===== src/rtl/uart_frame_arbiter_if.sv =====
// Handshake bundle between N frame sources, the arbiter and the uart_tx byte port.
//  req_valid/req_data/req_last/req_ready : per-requester byte stream (byte i at [8*i +: 8])
//  tx_data/tx_valid/tx_ready             : byte stream towards uart_tx
//  grant/busy/frame_done/timeout_err     : arbiter status
// master = arbiter side, slave = requesters + uart_tx side.
interface uart_frame_arbiter_if #(
    parameter int unsigned N_REQ = 2
);
    logic [N_REQ-1:0]   req_valid;
    logic [8*N_REQ-1:0] req_data;
    logic [N_REQ-1:0]   req_last;
    logic [N_REQ-1:0]   req_ready;
    logic [7:0]         tx_data;
    logic               tx_valid;
    logic               tx_ready;
    logic [N_REQ-1:0]   grant;
    logic               busy;
    logic               frame_done;
    logic               timeout_err;

    modport master (
        input  req_valid, req_data, req_last, tx_ready,
        output req_ready, tx_data, tx_valid, grant, busy, frame_done, timeout_err
    );

    modport slave (
        output req_valid, req_data, req_last, tx_ready,
        input  req_ready, tx_data, tx_valid, grant, busy, frame_done, timeout_err
    );
endinterface


===== src/rtl/uart_frame_arbiter.sv =====
// Round-robin, frame-atomic arbiter sharing one 8N1 uart_tx between N_REQ frame sources.
// Enforces an idle gap after every frame and aborts a frame whose source stalls too long.
// Ports:
//  clk, rst : clock, asynchronous active-high reset
//  bus      : uart_frame_arbiter_if.master (requester streams, uart_tx stream, status)
// tx_valid/tx_data/req_ready are a combinational pass-through of the granted source while
// streaming; grant, frame_done and timeout_err are registered; busy decodes the state register.
module uart_frame_arbiter #(
    parameter int unsigned N_REQ          = 2,
    parameter int unsigned GAP_CYCLES     = 4340,
    parameter int unsigned TIMEOUT_CYCLES = 50000
) (
    input  logic                 clk,
    input  logic                 rst,
    uart_frame_arbiter_if.master bus
);
    localparam int unsigned IDX_W   = (N_REQ > 1) ? $clog2(N_REQ) : 1;
    localparam int unsigned GAP_W   = (GAP_CYCLES > 0) ? $clog2(GAP_CYCLES + 1) : 1;
    localparam int unsigned STALL_W = $clog2(TIMEOUT_CYCLES + 1);

    typedef enum logic [1:0] {
        ST_IDLE   = 2'd0,
        ST_STREAM = 2'd1,
        ST_GAP    = 2'd2
    } state_t;

    // Where a frame ends (normally or aborted): straight back to IDLE when no gap is wanted.
    localparam state_t END_STATE = (GAP_CYCLES == 0) ? ST_IDLE : ST_GAP;

    state_t             state;
    logic [IDX_W-1:0]   g_idx;
    logic [IDX_W-1:0]   rr_ptr;
    logic [N_REQ-1:0]   grant_q;
    logic [STALL_W-1:0] stall_cnt;
    logic [GAP_W-1:0]   gap_cnt;
    logic               frame_done_q;
    logic               timeout_err_q;

    logic               sel_any;
    logic [IDX_W-1:0]   sel_idx;
    logic               g_valid;
    logic               g_last;
    logic               xfer;
    logic [IDX_W-1:0]   rr_next;
    logic [N_REQ-1:0]   req_ready_c;

    // Round-robin pick: first valid requester starting at rr_ptr.
    always_comb begin
        int unsigned cand;
        sel_any = 1'b0;
        sel_idx = '0;
        cand    = 0;
        for (int unsigned k = 0; k < N_REQ; k++) begin
            cand = 32'(rr_ptr) + k;
            if (cand >= N_REQ) begin
                cand = cand - N_REQ;
            end
            if (!sel_any && bus.req_valid[IDX_W'(cand)]) begin
                sel_any = 1'b1;
                sel_idx = IDX_W'(cand);
            end
        end
    end

    // Pass-through of the granted source while streaming.
    assign g_valid = (state == ST_STREAM) && bus.req_valid[g_idx];
    assign g_last  = bus.req_last[g_idx];
    assign xfer    = g_valid && bus.tx_ready;
    assign rr_next = (g_idx == IDX_W'(N_REQ - 1)) ? '0 : g_idx + IDX_W'(1);

    always_comb begin
        req_ready_c = '0;
        if (xfer) begin
            req_ready_c[g_idx] = 1'b1;
        end
    end

    assign bus.tx_valid    = g_valid;
    assign bus.tx_data     = g_valid ? bus.req_data[{g_idx, 3'b000} +: 8] : 8'h00;
    assign bus.req_ready   = req_ready_c;
    assign bus.grant       = grant_q;
    assign bus.busy        = (state != ST_IDLE);
    assign bus.frame_done  = frame_done_q;
    assign bus.timeout_err = timeout_err_q;

    // Arbitration FSM with stall and gap counters.
    always_ff @(posedge clk or posedge rst) begin
        if (rst) begin
            state         <= ST_IDLE;
            g_idx         <= '0;
            rr_ptr        <= '0;
            grant_q       <= '0;
            stall_cnt     <= '0;
            gap_cnt       <= '0;
            frame_done_q  <= 1'b0;
            timeout_err_q <= 1'b0;
        end else begin
            frame_done_q  <= 1'b0;
            timeout_err_q <= 1'b0;
            case (state)
                ST_IDLE: begin
                    if (sel_any) begin
                        g_idx     <= sel_idx;
                        grant_q   <= N_REQ'(1) << sel_idx;
                        stall_cnt <= '0;
                        state     <= ST_STREAM;
                    end
                end
                ST_STREAM: begin
                    if (xfer) begin
                        stall_cnt <= '0;
                        if (g_last) begin
                            frame_done_q <= 1'b1;
                            rr_ptr       <= rr_next;
                            grant_q      <= '0;
                            gap_cnt      <= '0;
                            state        <= END_STATE;
                        end
                    end else if (!bus.req_valid[g_idx]) begin
                        // This stall cycle brings the count to TIMEOUT_CYCLES: abort.
                        if (stall_cnt == STALL_W'(TIMEOUT_CYCLES - 1)) begin
                            timeout_err_q <= 1'b1;
                            rr_ptr        <= rr_next;
                            grant_q       <= '0;
                            gap_cnt       <= '0;
                            stall_cnt     <= '0;
                            state         <= END_STATE;
                        end else begin
                            stall_cnt <= stall_cnt + STALL_W'(1);
                        end
                    end
                end
                ST_GAP: begin
                    if (gap_cnt == GAP_W'(GAP_CYCLES - 1)) begin
                        gap_cnt <= '0;
                        state   <= ST_IDLE;
                    end else begin
                        gap_cnt <= gap_cnt + GAP_W'(1);
                    end
                end
                default: begin
                    state <= ST_IDLE;
                end
            endcase
        end
    end
endmodule


===== src/flat_wrapper.sv =====
// flat-port wrapper written by rule: the top's interface ports become plain ports
module uart_frame_arbiter_flat 
#(
    parameter int unsigned N_REQ          = 2,
    parameter int unsigned GAP_CYCLES     = 4340,
    parameter int unsigned TIMEOUT_CYCLES = 50000
)
  (clk, rst, bus_req_valid, bus_req_data, bus_req_last, bus_tx_ready, bus_req_ready, bus_tx_data, bus_tx_valid, bus_grant, bus_busy, bus_frame_done, bus_timeout_err);
  uart_frame_arbiter_if #(.N_REQ(N_REQ)) bus_i ();
  input  logic clk;
  input  logic rst;
  input wire logic [$bits(bus_i.req_valid)-1:0] bus_req_valid;
  input wire logic [$bits(bus_i.req_data)-1:0] bus_req_data;
  input wire logic [$bits(bus_i.req_last)-1:0] bus_req_last;
  input wire logic [$bits(bus_i.tx_ready)-1:0] bus_tx_ready;
  output wire logic [$bits(bus_i.req_ready)-1:0] bus_req_ready;
  output wire logic [$bits(bus_i.tx_data)-1:0] bus_tx_data;
  output wire logic [$bits(bus_i.tx_valid)-1:0] bus_tx_valid;
  output wire logic [$bits(bus_i.grant)-1:0] bus_grant;
  output wire logic [$bits(bus_i.busy)-1:0] bus_busy;
  output wire logic [$bits(bus_i.frame_done)-1:0] bus_frame_done;
  output wire logic [$bits(bus_i.timeout_err)-1:0] bus_timeout_err;
  assign bus_i.req_valid = bus_req_valid;
  assign bus_i.req_data = bus_req_data;
  assign bus_i.req_last = bus_req_last;
  assign bus_i.tx_ready = bus_tx_ready;
  assign bus_req_ready = bus_i.req_ready;
  assign bus_tx_data = bus_i.tx_data;
  assign bus_tx_valid = bus_i.tx_valid;
  assign bus_grant = bus_i.grant;
  assign bus_busy = bus_i.busy;
  assign bus_frame_done = bus_i.frame_done;
  assign bus_timeout_err = bus_i.timeout_err;
  uart_frame_arbiter #(.N_REQ(N_REQ), .GAP_CYCLES(GAP_CYCLES), .TIMEOUT_CYCLES(TIMEOUT_CYCLES)) u_core (.clk(clk), .rst(rst), .bus(bus_i));
endmodule

===== config.mk =====
export PLATFORM = ihp-sg13g2
export DESIGN_NAME = uart_frame_arbiter_flat
export DESIGN_NICKNAME = d
export VERILOG_FILES = /design/src/rtl/uart_frame_arbiter_if.sv /design/src/rtl/uart_frame_arbiter.sv /design/src/flat_wrapper.sv
export SDC_FILE = /design/constraint.sdc
export NUM_CORES = 1
export LEC_CHECK = 0
export BUFFER_PORTS_ARGS = -buffer_cell sg13g2_buf_2
export CORE_MARGIN = 22
export CORE_UTILIZATION = 47
export CTS_BUF_LIST = sg13g2_buf_8
export DETAILED_ROUTE_END_ITERATION = 12
export GPL_TIMING_DRIVEN = 0
export MAX_ROUTING_LAYER = Metal4
export PLACE_DENSITY = 0.69
export SYNTH_ARGS = -nofsm -noshare
export SYNTH_HDL_FRONTEND = slang
export SYNTH_SLANG_ARGS = --single-unit

===== constraint.sdc =====
create_clock -name clk -period 2.3 [get_ports clk]
set_input_delay 0.115 -clock clk [delete_from_list [all_inputs] [get_ports clk]]
set_output_delay 0.115 -clock clk [all_outputs]
set_load 0.005 [all_outputs]

==> results.py, run 1 <==
metrics = {
    "finish": {
        "insertedDiodeCount": 0,
        "final_nets": 356,
        "ff_latch_area_um2": 1813,
        "fillers": 474,
        "syn_to_final_growth_pct": 17.07,
        "drive_gt1_frac": 0.1796,
        "multiInputGateArea_um2": 2032,
    },
    "synthesis": {
        "synth_top_area_cell": "dfrbpq_1",
        "ys.flop_type": "dfrbpq_1",
        "synth_most_common_cell": "dfrbpq_1",
        "ys_ff_latch": 37,
        "avgSynthCellArea_um2": 15.29,
        "synthTopCellsByArea": "dfrbpq_1, o21ai_1, nor2_1",
        "ys_seq_area_frac": 0.4440,
        "synthCells": 267,
        "synth_common_cells": "dfrbpq_1, nor2_1, o21ai_1",
        "synth_nets": 290,
        "synth_cell_types": 32,
        "yosysTopAreaCellShare": 0.4440,
        "synth_area_um2": 4082,
        "yosys_warnings": 1,
    },
    "route": {
        "post_drt_wl_per_cell_um": 23.39,
        "drc": 0,
        "vias": 2074,
        "vias_per_cell": 6.210,
        "ant_nets": 0,
        "finalWirelength_mm": 7.813,
        "metal2_length_mm": 3.644,
        "drt_iter0_markers": 113,
        "drt_pass1_iterations": 4,
        "route.metal4.wl_um": 205,
        "wl_metal3_mm": 3.963,
    },
    "critical_path": {
        "worstPathMaxFanout": 8,
        "crit_required_ps": 2330,
        "crit_arrival_ps": 1720,
        "worstSetupPathType": "register to register",
        "worst_setup_path_end_kind": "register",
        "startpoint_type": "register",
        "ff2ff_setup_slack_ps": 610,
    },
    "timing": {
        "layout_min_cycle_time_ps": 1691,
        "rsz0062_at_grt": "false",
        "fmax_ghz": 0.5915,
        "drv_fanout": 0,
        "hold_viol": 0,
        "tightestPinTransition_ps": 350.9,
        "setup_viol": 0,
        "report.final.slew_viol_count": 0,
        "setup_tns_ps": 0,
        "skew_ps": 3.599,
        "fin_crit_sh": 0.7351,
        "slew_headroom": 0.8600,
        "whs_ps": 198.2,
    },
    "global_routing": {
        "antenna_found_initial": 0,
        "grtUsageTotal": 0.08341,
        "grt_pass1_vias": 2182,
        "grt_max_degree": 9,
        "grt_overflow": 0,
        "grt_pass1_wl_mm": 12.97,
    },
    "floorplanning": {
        "fp-row-count": 24,
        "start_util": 0.4832,
        "die_x_um": 137.2,
        "dieArea_um2": 18820,
        "die_h_um": 137.2,
        "pin_count": 39,
        "core_um2": 8448,
        "taps": 0,
    },
    "placed_design": {
        "dp_hpwl_mm": 6.033,
        "portBuffers": 38,
        "gp_congestion": 0.7229,
    },
    "pwr": {
        "power_leakage_nw": 253.9,
        "p_per_area_nw_per_um2": 479.4,
        "ir_drop_v": 0.007594,
        "finalPower_mw": 2.291,
    },
    "clocking": {
        "postCtsHoldBufs": 0,
        "cts_resized": 0,
        "cts_made_buffers": 9,
        "cts_tree": "done",
        "ctsRootBufferMaster": "buf_8",
        "clock_path_buffers": 2,
        "clock_latency_ps": 170,
        "cts.sinks": 37,
        "clkTransAtPathRegs_ps": 30,
        "cts_setup_buffers": 0,
        "htreeDepth": 3,
    },
    "status": {
        "status": "finished, final reports clean",
    },
    "min_path": {
        "hp-class": "input port to register",
    },
    "flow_run": {
        "max_cap_viol_count": 0,
    },
}
kinds of logic after synthesis:
family | count (synthesis) | synth area share
flip-flops | 37 | 0.4440
XOR/XNOR | 8 | 0.02845
buffers and inverters | 28 | 0.05822
multiplexers | 4 | 0.01822
AO/OA/AOI/OAI | 64 | 0.1573
AND/OR/NAND/NOR | 126 | 0.2938
flip-flops by register name (all words and copies together), names as in the netlist:
| register | count |
|---|---|
| u_core.bus.frame_done | 1 |
| u_core.bus.grant | 2 |
| u_core.bus.timeout_err | 1 |
| u_core.stall_cnt | 16 |
| u_core.state | 2 |
| u_core.gap_cnt | 13 |
| u_core.g_idx | 1 |
| u_core.rr_ptr | 1 |
per-stage QoR:
step | setup slack (ps) | utilization | cells | area [um^2]
2_1_floorplan | 1124 | - | 267 | 4082
3_3_place_gp | 1004 | 0.5241 | 305 | 4427
3_5_place_dp | 608.3 | 0.5387 | 322 | 4551
4_1_cts | 619.8 | 0.5657 | 334 | 4779
5_1_grt | 496.0 | 0.5657 | 334 | 4779
6_report | 609.3 | 0.5657 | 334 | 4779
cell type report:
cell class                 instances  area share
clock inverter                     3    0.003417
buffer                            10     0.02923
timing repair buffer              55     0.09795
inverter                          18     0.02050
clock buffer                       9     0.04442
sequential                        37      0.3793
multi-input combinational        202      0.4252
per-layer routing:
metal   part of all wire  GRT usage  vias to the layer above
Metal5                 0          -                        -
Metal4             0.026   0.001228                        0
Metal3              0.51     0.1043                       34
Metal2              0.47     0.1377                      924
Metal1                 -          -                     1116
placed cells by master (no fill, tap or decap), drive strengths merged, types with 9 or more instances in the layout:
| cell type | count |
|---|---|
| buf | 74 |
| dfrbpq | 37 |
| nor2 | 30 |
| o21ai | 30 |
| inv | 21 |
| a21oi | 20 |
| and2 | 17 |
| nand2 | 14 |
| nand4 | 12 |
| nand3 | 9 |
path summary, 6_finish.rpt:
path | startpoint | to | depth (start not counted)
worst max-delay path | u_core.g_idx$_DFFE_PP0P_ | u_core.gap_cnt[0]$_DFFE_PP0P_ | 9
worst min-delay path | bus_tx_ready | u_core.bus.frame_done$_DFF_PP0_ | 3
worst max register to register | u_core.g_idx$_DFFE_PP0P_ | u_core.gap_cnt[0]$_DFFE_PP0P_ | 9
worst min register to register | u_core.bus.grant[0]$_DFFE_PP0P_ | u_core.bus.grant[0]$_DFFE_PP0P_ | 2
max in group asynchronous | rst | u_core.gap_cnt[0]$_DFFE_PP0P_ | 4
min in group asynchronous | rst | u_core.stall_cnt[8]$_DFFE_PP0P_ | 3
critical path: stages, from the launching register on:
cell	delay, ps
dfrbpq_1	230
mux2_2	250
a21o_1	140
buf_4	80
buf_1	150
a21oi_2	180
buf_8	120
buf_1	170
o21ai_1	110
a221oi_1	120
power breakdown:
part	switching, mW	internal (mW)
registers	0.0770	1.05
clock network	0.172	0.291
logic	0.408	0.298
total	0.657	1.63
No activity file was read; power rests on OpenSTA's default activity.
==> run 2, diff against run 1 <==
--- a/config.mk
+++ b/config.mk
@@ -5,6 +5,7 @@
 export SDC_FILE = /design/constraint.sdc
 export NUM_CORES = 1
 export LEC_CHECK = 0
+export ABC_AREA = 1
 export BUFFER_PORTS_ARGS = -buffer_cell sg13g2_buf_2
 export CORE_MARGIN = 22
 export CORE_UTILIZATION = 47
@@ -12,7 +13,7 @@
 export DETAILED_ROUTE_END_ITERATION = 12
 export GPL_TIMING_DRIVEN = 0
 export MAX_ROUTING_LAYER = Metal4
-export PLACE_DENSITY = 0.69
+export PLACE_DENSITY = 0.72
 export SYNTH_ARGS = -nofsm -noshare
 export SYNTH_HDL_FRONTEND = slang
 export SYNTH_SLANG_ARGS = --single-unit
==> constraint.sdc (replaced) <==
create_clock -name clk -period 1.4 [get_ports clk]
set_input_delay 0.07 -clock clk [delete_from_list [all_inputs] [get_ports clk]]
set_output_delay 0.07 -clock clk [all_outputs]
set_load 0.005 [all_outputs]
==> results.py, run 2 <==
metrics = {
    "pwr": {
        "seqPwrFrac": 0.503,
        "power_leakage_nw": 223.4,
        "p_int_mw": 2.522,
        "p_comb_frac": 0.281,
        "ir_drop_v": 0.01268,
        "p_per_area_nw_per_um2": 786.6,
        "power.share.clock": 0.216,
        "p_switching_uw": 997.6,
        "netSwitchingFraction": 0.2834,
    },
    "synthesis": {
        "ys_ff_latch": 37,
        "synth_common_cells": "nand2_1, inv_1, dfrbpq_1",
        "synthCells": 279,
        "synthTopCellsByArea": "dfrbpq_1, nand2_1, nor2_1",
        "synth_area_um2": 3763,
        "synth_cell_types": 23,
        "synth_most_common_cell": "nand2_1",
        "avgSynthCellArea_um2": 13.49,
        "yosys_warnings": 1,
        "synth_top_area_cell": "dfrbpq_1",
        "synth_nets": 302,
        "ys.flop_type": "dfrbpq_1",
        "yosysTopAreaCellShare": 0.4817,
        "ys_seq_area_frac": 0.4817,
    },
    "global_routing": {
        "grt_pass1_vias": 1817,
        "antenna_found_initial": 0,
        "grt_overflow": 0,
        "grtUsageTotal": 0.07891,
        "grt_pass1_wl_mm": 11.06,
        "grt_max_degree": 9,
    },
    "clocking": {
        "clock_path_buffers": 2,
        "ctsRootBufferMaster": "buf_8",
        "clkTransAtPathRegs_ps": 30,
        "cts_tree": "done",
        "cts.sinks": 37,
        "htreeDepth": 3,
        "clock_latency_ps": 170,
        "cts_made_buffers": 9,
    },
    "timing": {
        "report.final.slew_viol_count": 0,
        "hold_viol": 0,
        "slew_headroom": 0.9010,
        "layout_min_cycle_time_ps": 1351,
        "fmax_ghz": 0.7401,
        "setup_viol": 0,
        "skew_ps": 3.734,
        "fin_crit_sh": 0.9652,
        "tightestPinTransition_ps": 248.2,
        "drv_fanout": 0,
    },
    "route": {
        "drc": 0,
        "drt_iter0_markers": 105,
        "vias": 1860,
        "finalWirelength_mm": 6.913,
        "ant_nets": 0,
        "wl_metal3_mm": 2.413,
        "routed.top_layer": "Metal4",
        "route.metal4.wl_um": 84,
        "vias_per_cell": 5.407,
        "post_drt_wl_per_cell_um": 20.10,
        "drt_pass1_iterations": 4,
        "metal2_length_mm": 4.416,
    },
    "min_path": {
        "hp-class": "input port to async pin",
    },
    "critical_path": {
        "crit_arrival_ps": 1400,
        "crit_buf_inv": 3,
        "critPathLaunch": "u_core.g_idx$_DFFE_PP0P_",
        "max_stage_delay_ps": 200,
        "crit_top_cell": "nand3_1",
        "r2r_start": "u_core.g_idx$_DFFE_PP0P_",
        "worst_setup_path_end_kind": "register",
        "crit_slowest_cell": "dfrbpq_2",
        "worstSetupPathType": "register to register",
        "worstPathMaxFanout": 8,
        "crit_required_ps": 1440,
        "startpoint_type": "register",
        "cp_top_family": "simple AND/OR/NAND/NOR gates",
        "crit_chain": "inv_2 > nand2_2 > nand2_2 > nand3_1 > nand3_1 > buf_2 > buf_2 > nor3_2 > nand3_1 > nand2b_1 > nor2b_1",
    },
    "finish": {
        "final_nets": 366,
        "final_common_cell": "nand2_1",
        "fin_area_um2": 4474,
        "finalNonFillerCells": 344,
        "top_register": "u_core.stall_cnt",
        "ff_latch_area_um2": 1814,
        "mostFrequentLayoutCells": "nand2_1, inv_1, buf_2, dfrbpq_1, nor2_1",
        "drive_gt1_frac": 0.2326,
        "multiInputGateArea_um2": 1669,
        "top_regs": "u_core.stall_cnt: 16 flops, u_core.gap_cnt: 13 flops",
        "largest_register_ff_count": 16,
        "syn_to_final_growth_pct": 18.90,
        "insertedDiodeCount": 0,
        "fillers": 456,
    },
    "placed_design": {
        "portBuffers": 38,
        "place_inst": 327,
        "gp_congestion": 0.5636,
        "dpl_cell_area_um2": 4180,
        "dp_hpwl_mm": 5.441,
    },
    "floorplanning": {
        "taps": 0,
        "dieArea_um2": 17820,
        "die_h_um": 133.5,
        "core_um2": 7762,
        "fp-row-count": 23,
        "pin_count": 39,
        "die_x_um": 133.5,
        "start_util": 0.4848,
    },
    "status": {
        "status": "finished, final reports clean",
    },
    "flow_run": {
        "max_cap_viol_count": 0,
    },
}
==> run 2: cell count changes after synthesis, sizes merged, moves of 7 or more <==
cell and change:
inv +29, buf -7, and2 -16, o21ai -15, nand2 +48, nand4 -8
and4 -8, nor2 +11, nor4 -7
==> run 2: through the flow <==
step / power (mW) / hold slack, ps / TNS [ps] / worst slack [ps] / utilization
floorplan: 2.400 / 223.3 / 0 / 271.6 / -
global placement: 2.674 / 281.5 / 0 / 6.345 / 0.5292
detailed placement: 2.718 / 293.1 / -925.3 / -133.7 / 0.5386
CTS: 3.520 / 119.8 / 0 / 30.28 / 0.5711
global route: 3.730 / 125.7 / -33.89 / -33.58 / 0.5764
finish: 3.520 / 121.3 / 0 / 48.79 / 0.5764
==> run 2: final cells by class <==
cell class	instances	share of cell area
Multi-Input combinational cell	192	0.3731
Inverter	47	0.06002
Timing Repair Buffer	53	0.1050
Clock buffer	9	0.04745
Sequential cell	37	0.4055
Clock inverter	3	0.003650
Buffer	3	0.005272
==> run 2: timing repair <==
item                                    in CTS  in global routing
setup buffers                                2                  3
endpoints found under the setup margin      12                 26
pin swaps                                    1                  3
hold buffers                                 0                  0
gates resized for setup                      1                  6
==> run 2: path summary, 6_finish.rpt <==
kind | to | slack [ps] | depth (start not counted)
setup reg to reg | u_core.stall_cnt[15]$_DFFE_PP0P_ | 50 | 11
min in group clk | u_core.bus.frame_done$_DFF_PP0_ | 170 | 3
setup / recovery | u_core.stall_cnt[15]$_DFFE_PP0P_ | 50 | 11
hold / removal | u_core.gap_cnt[7]$_DFFE_PP0P_ | 120 | 2
hold reg to reg | u_core.gap_cnt[3]$_DFFE_PP0P_ | 300 | 2
max in group asynchronous | u_core.gap_cnt[12]$_DFFE_PP0P_ | 730 | 4
==> run 2: worst reg2reg max path: cells and delay by family (launching register included) <==
| kind | cells | stage delay, ps |
|---|---|---|
| buffers and inverters | 3 | 260 |
| flip-flops | 1 | 200 |
| AND/OR/NAND/NOR | 8 | 750 |
==> run 2: metal layers <==
metal / vias up / global-route usage
Metal2: 793 / 0.1586
Metal1: 1045 / -
Metal4: 0 / 0
Metal5: - / -
Metal3: 22 / 0.07829
==> run 2: power by group through the flow <==
| stage | clock, mW | sequential (mW) | combinational [mW] |
|---|---|---|---|
| after floorplan | 0 | 1.76 | 0.635 |
| after global placement | 0 | 1.78 | 0.896 |
| after detailed placement | 0 | 1.78 | 0.939 |
| after CTS | 0.773 | 1.77 | 0.978 |
| after global routing | 0.810 | 1.79 | 1.13 |
| final | 0.760 | 1.77 | 0.989 |
==> run 2: kinds of logic after synthesis <==
logic type | count (synthesis) | share of synthesized area
compound gates | 42 | 0.1017
simple gates | 150 | 0.3394
buf+inv | 50 | 0.07715
flops | 37 | 0.4817
==> run 3, diff against run 2 <==
--- a/config.mk
+++ b/config.mk
@@ -13,7 +13,7 @@
 export DETAILED_ROUTE_END_ITERATION = 12
 export GPL_TIMING_DRIVEN = 0
 export MAX_ROUTING_LAYER = Metal4
-export PLACE_DENSITY = 0.72
+export PLACE_DENSITY = 0.78
 export SYNTH_ARGS = -nofsm -noshare
 export SYNTH_HDL_FRONTEND = slang
 export SYNTH_SLANG_ARGS = --single-unit
==> results.py, run 3 (synthesis results as in run 2) <==
metrics = {
    "flow_run": {
        "max_cap_viol_count": 0,
    },
    "timing": {
        "skew_ps": 2.167,
        "whs_ps": 159.8,
        "drv_fanout": 0,
        "slew_headroom": 0.9070,
        "rsz0062_at_grt": "false",
        "fmax_ghz": 0.8022,
        "fin_crit_sh": 0.8904,
        "tightestPinTransition_ps": 233.2,
        "setup_viol": 0,
        "layout_min_cycle_time_ps": 1247,
        "report.final.slew_viol_count": 0,
        "hold_viol": 0,
    },
    "floorplanning": {
        "dieArea_um2": 17820,
        "taps": 0,
        "core_um2": 7762,
        "start_util": 0.4848,
        "pin_count": 39,
        "die_x_um": 133.5,
        "fp-row-count": 23,
        "die_h_um": 133.5,
    },
    "finish": {
        "final_nets": 363,
        "fillers": 436,
        "top_register": "u_core.stall_cnt",
        "syn_to_final_growth_pct": 18.80,
        "mostFrequentLayoutCells": "nand2_1, inv_1, buf_2, dfrbpq_1, nor2_1",
        "largest_register_ff_count": 16,
        "drive_gt1_frac": 0.2463,
        "insertedDiodeCount": 0,
        "fin_area_um2": 4471,
        "top_regs": "u_core.stall_cnt: 16 flops, u_core.gap_cnt: 13 flops",
        "final_common_cell": "nand2_1",
    },
    "min_path": {
        "hp-class": "input port to register",
    },
    "pwr": {
        "ir_drop_v": 0.007509,
        "finalPower_mw": 3.524,
        "p_per_area_nw_per_um2": 788.3,
        "power_leakage_nw": 227.9,
    },
    "placed_design": {
        "dp_hpwl_mm": 5.377,
        "dpl_cell_area_um2": 4180,
        "portBuffers": 38,
        "gp_congestion": 0.5591,
    },
    "clocking": {
        "cts.sinks": 37,
        "htreeDepth": 3,
        "cts_made_buffers": 9,
        "clkTransAtPathRegs_ps": 30,
        "ctsRootBufferMaster": "buf_8",
        "clock_latency_ps": 170,
        "cts_tree": "done",
        "clock_path_buffers": 2,
        "postCtsHoldBufs": 0,
    },
    "critical_path": {
        "startpoint_type": "register",
        "worstPathMaxFanout": 8,
        "crit_required_ps": 1450,
        "crit_top_cell": "nand2_2",
        "cp_top_family": "simple AND/OR/NAND/NOR gates",
        "crit_buf_inv": 4,
        "crit_slowest_cell": "dfrbpq_1",
        "crit_arrival_ps": 1300,
        "worstSetupPathType": "register to register",
        "crit_chain": "inv_1 > nor2_2 > nand2_2 > buf_4 > nor2_2 > nand2_2 > nand3_1 > buf_4 > inv_2 > nand2_2 > nand2_1 > a21oi_1",
        "worst_setup_path_end_kind": "register",
        "max_stage_delay_ps": 210,
    },
    "route": {
        "vias_per_cell": 5.507,
        "drc": 0,
        "vias": 1878,
        "post_drt_wl_per_cell_um": 19.99,
        "drt_iter0_markers": 86,
        "drt_pass1_iterations": 4,
        "finalWirelength_mm": 6.818,
        "ant_nets": 0,
    },
    "global_routing": {
        "grt_overflow": 0,
        "grt_pass1_vias": 1891,
        "antenna_found_initial": 0,
        "grtUsageTotal": 0.07907,
        "grt_max_degree": 9,
        "grt_pass1_wl_mm": 11.15,
    },
    "status": {
        "status": "finished, final reports clean",
    },
}
[run 3: worst paths after layout]
| path | from | end | slack (ps) | depth (start not counted) |
|---|---|---|---|---|
| min reg2reg | u_core.rr_ptr$_DFFE_PP0P_ | u_core.rr_ptr$_DFFE_PP0P_ | 300 | 2 |
| min | bus_req_last[0] | u_core.bus.frame_done$_DFF_PP0_ | 160 | 3 |
| min in group asynchronous | rst | u_core.gap_cnt[7]$_DFFE_PP0P_ | 270 | 3 |
| max | u_core.state[0]$_DFFE_PP0P_ | u_core.gap_cnt[3]$_DFFE_PP0P_ | 150 | 12 |
| max in group asynchronous | rst | u_core.stall_cnt[1]$_DFFE_PP0P_ | 790 | 4 |
| max reg2reg | u_core.state[0]$_DFFE_PP0P_ | u_core.gap_cnt[3]$_DFFE_PP0P_ | 150 | 12 |
[run 3: what timing repair did]
| item | CTS | global route |
|---|---|---|
| setup endpoints to repair | 13 | 23 |
| setup buffers | 1 | 1 |
| gates cloned | 0 | 0 |
| pin swaps | 1 | 3 |
| hold endpoints to repair | 0 | 0 |
| resized for setup | 1 | 11 |
[run 3: final cells by class]
cell class | count | area, um^2 | area share
plain buffers | 3 | 23.59 | 0.005276
clock buffers | 9 | 212.3 | 0.04748
clock inverters | 3 | 16.33 | 0.003653
inverters | 47 | 268.5 | 0.06006
multi-input cells | 192 | 1682 | 0.3762
flip-flops and latches | 37 | 1814 | 0.4058
repair buffers | 50 | 453.6 | 0.1015
[run 3: routing by layer]
| layer | track usage | up-vias | routed length [um] |
|---|---|---|---|
| Metal3 | 0.07589 | 27 | 2409 |
| Metal4 | 0 | 0 | 112 |
| Metal5 | - | - | 0 |
| Metal1 | - | 1043 | - |
| Metal2 | 0.1624 | 808 | 4296 |
[run 3: per-stage QoR]
stage,instances,setup TNS [ps],util,setup WS [ps]
5_1_grt,341,0,0.5760,18.69
2_1_floorplan,279,0,-,271.6
3_3_place_gp,317,0,0.5292,53.23
4_1_cts,340,0,0.5701,27.68
6_report,341,0,0.5760,153.4
3_5_place_dp,327,-380.3,0.5386,-62.70
[run 3: where the power goes]
part | total, mW | switching [mW] | internal [mW]
registers | 1.77 | 0.0799 | 1.69
clock network | 0.759 | 0.282 | 0.477
logic | 0.993 | 0.633 | 0.360
[run 3: worst min-delay path: stages]
cell	delay [ps]
buf_2	50
o21ai_1	80
nor2_1	60
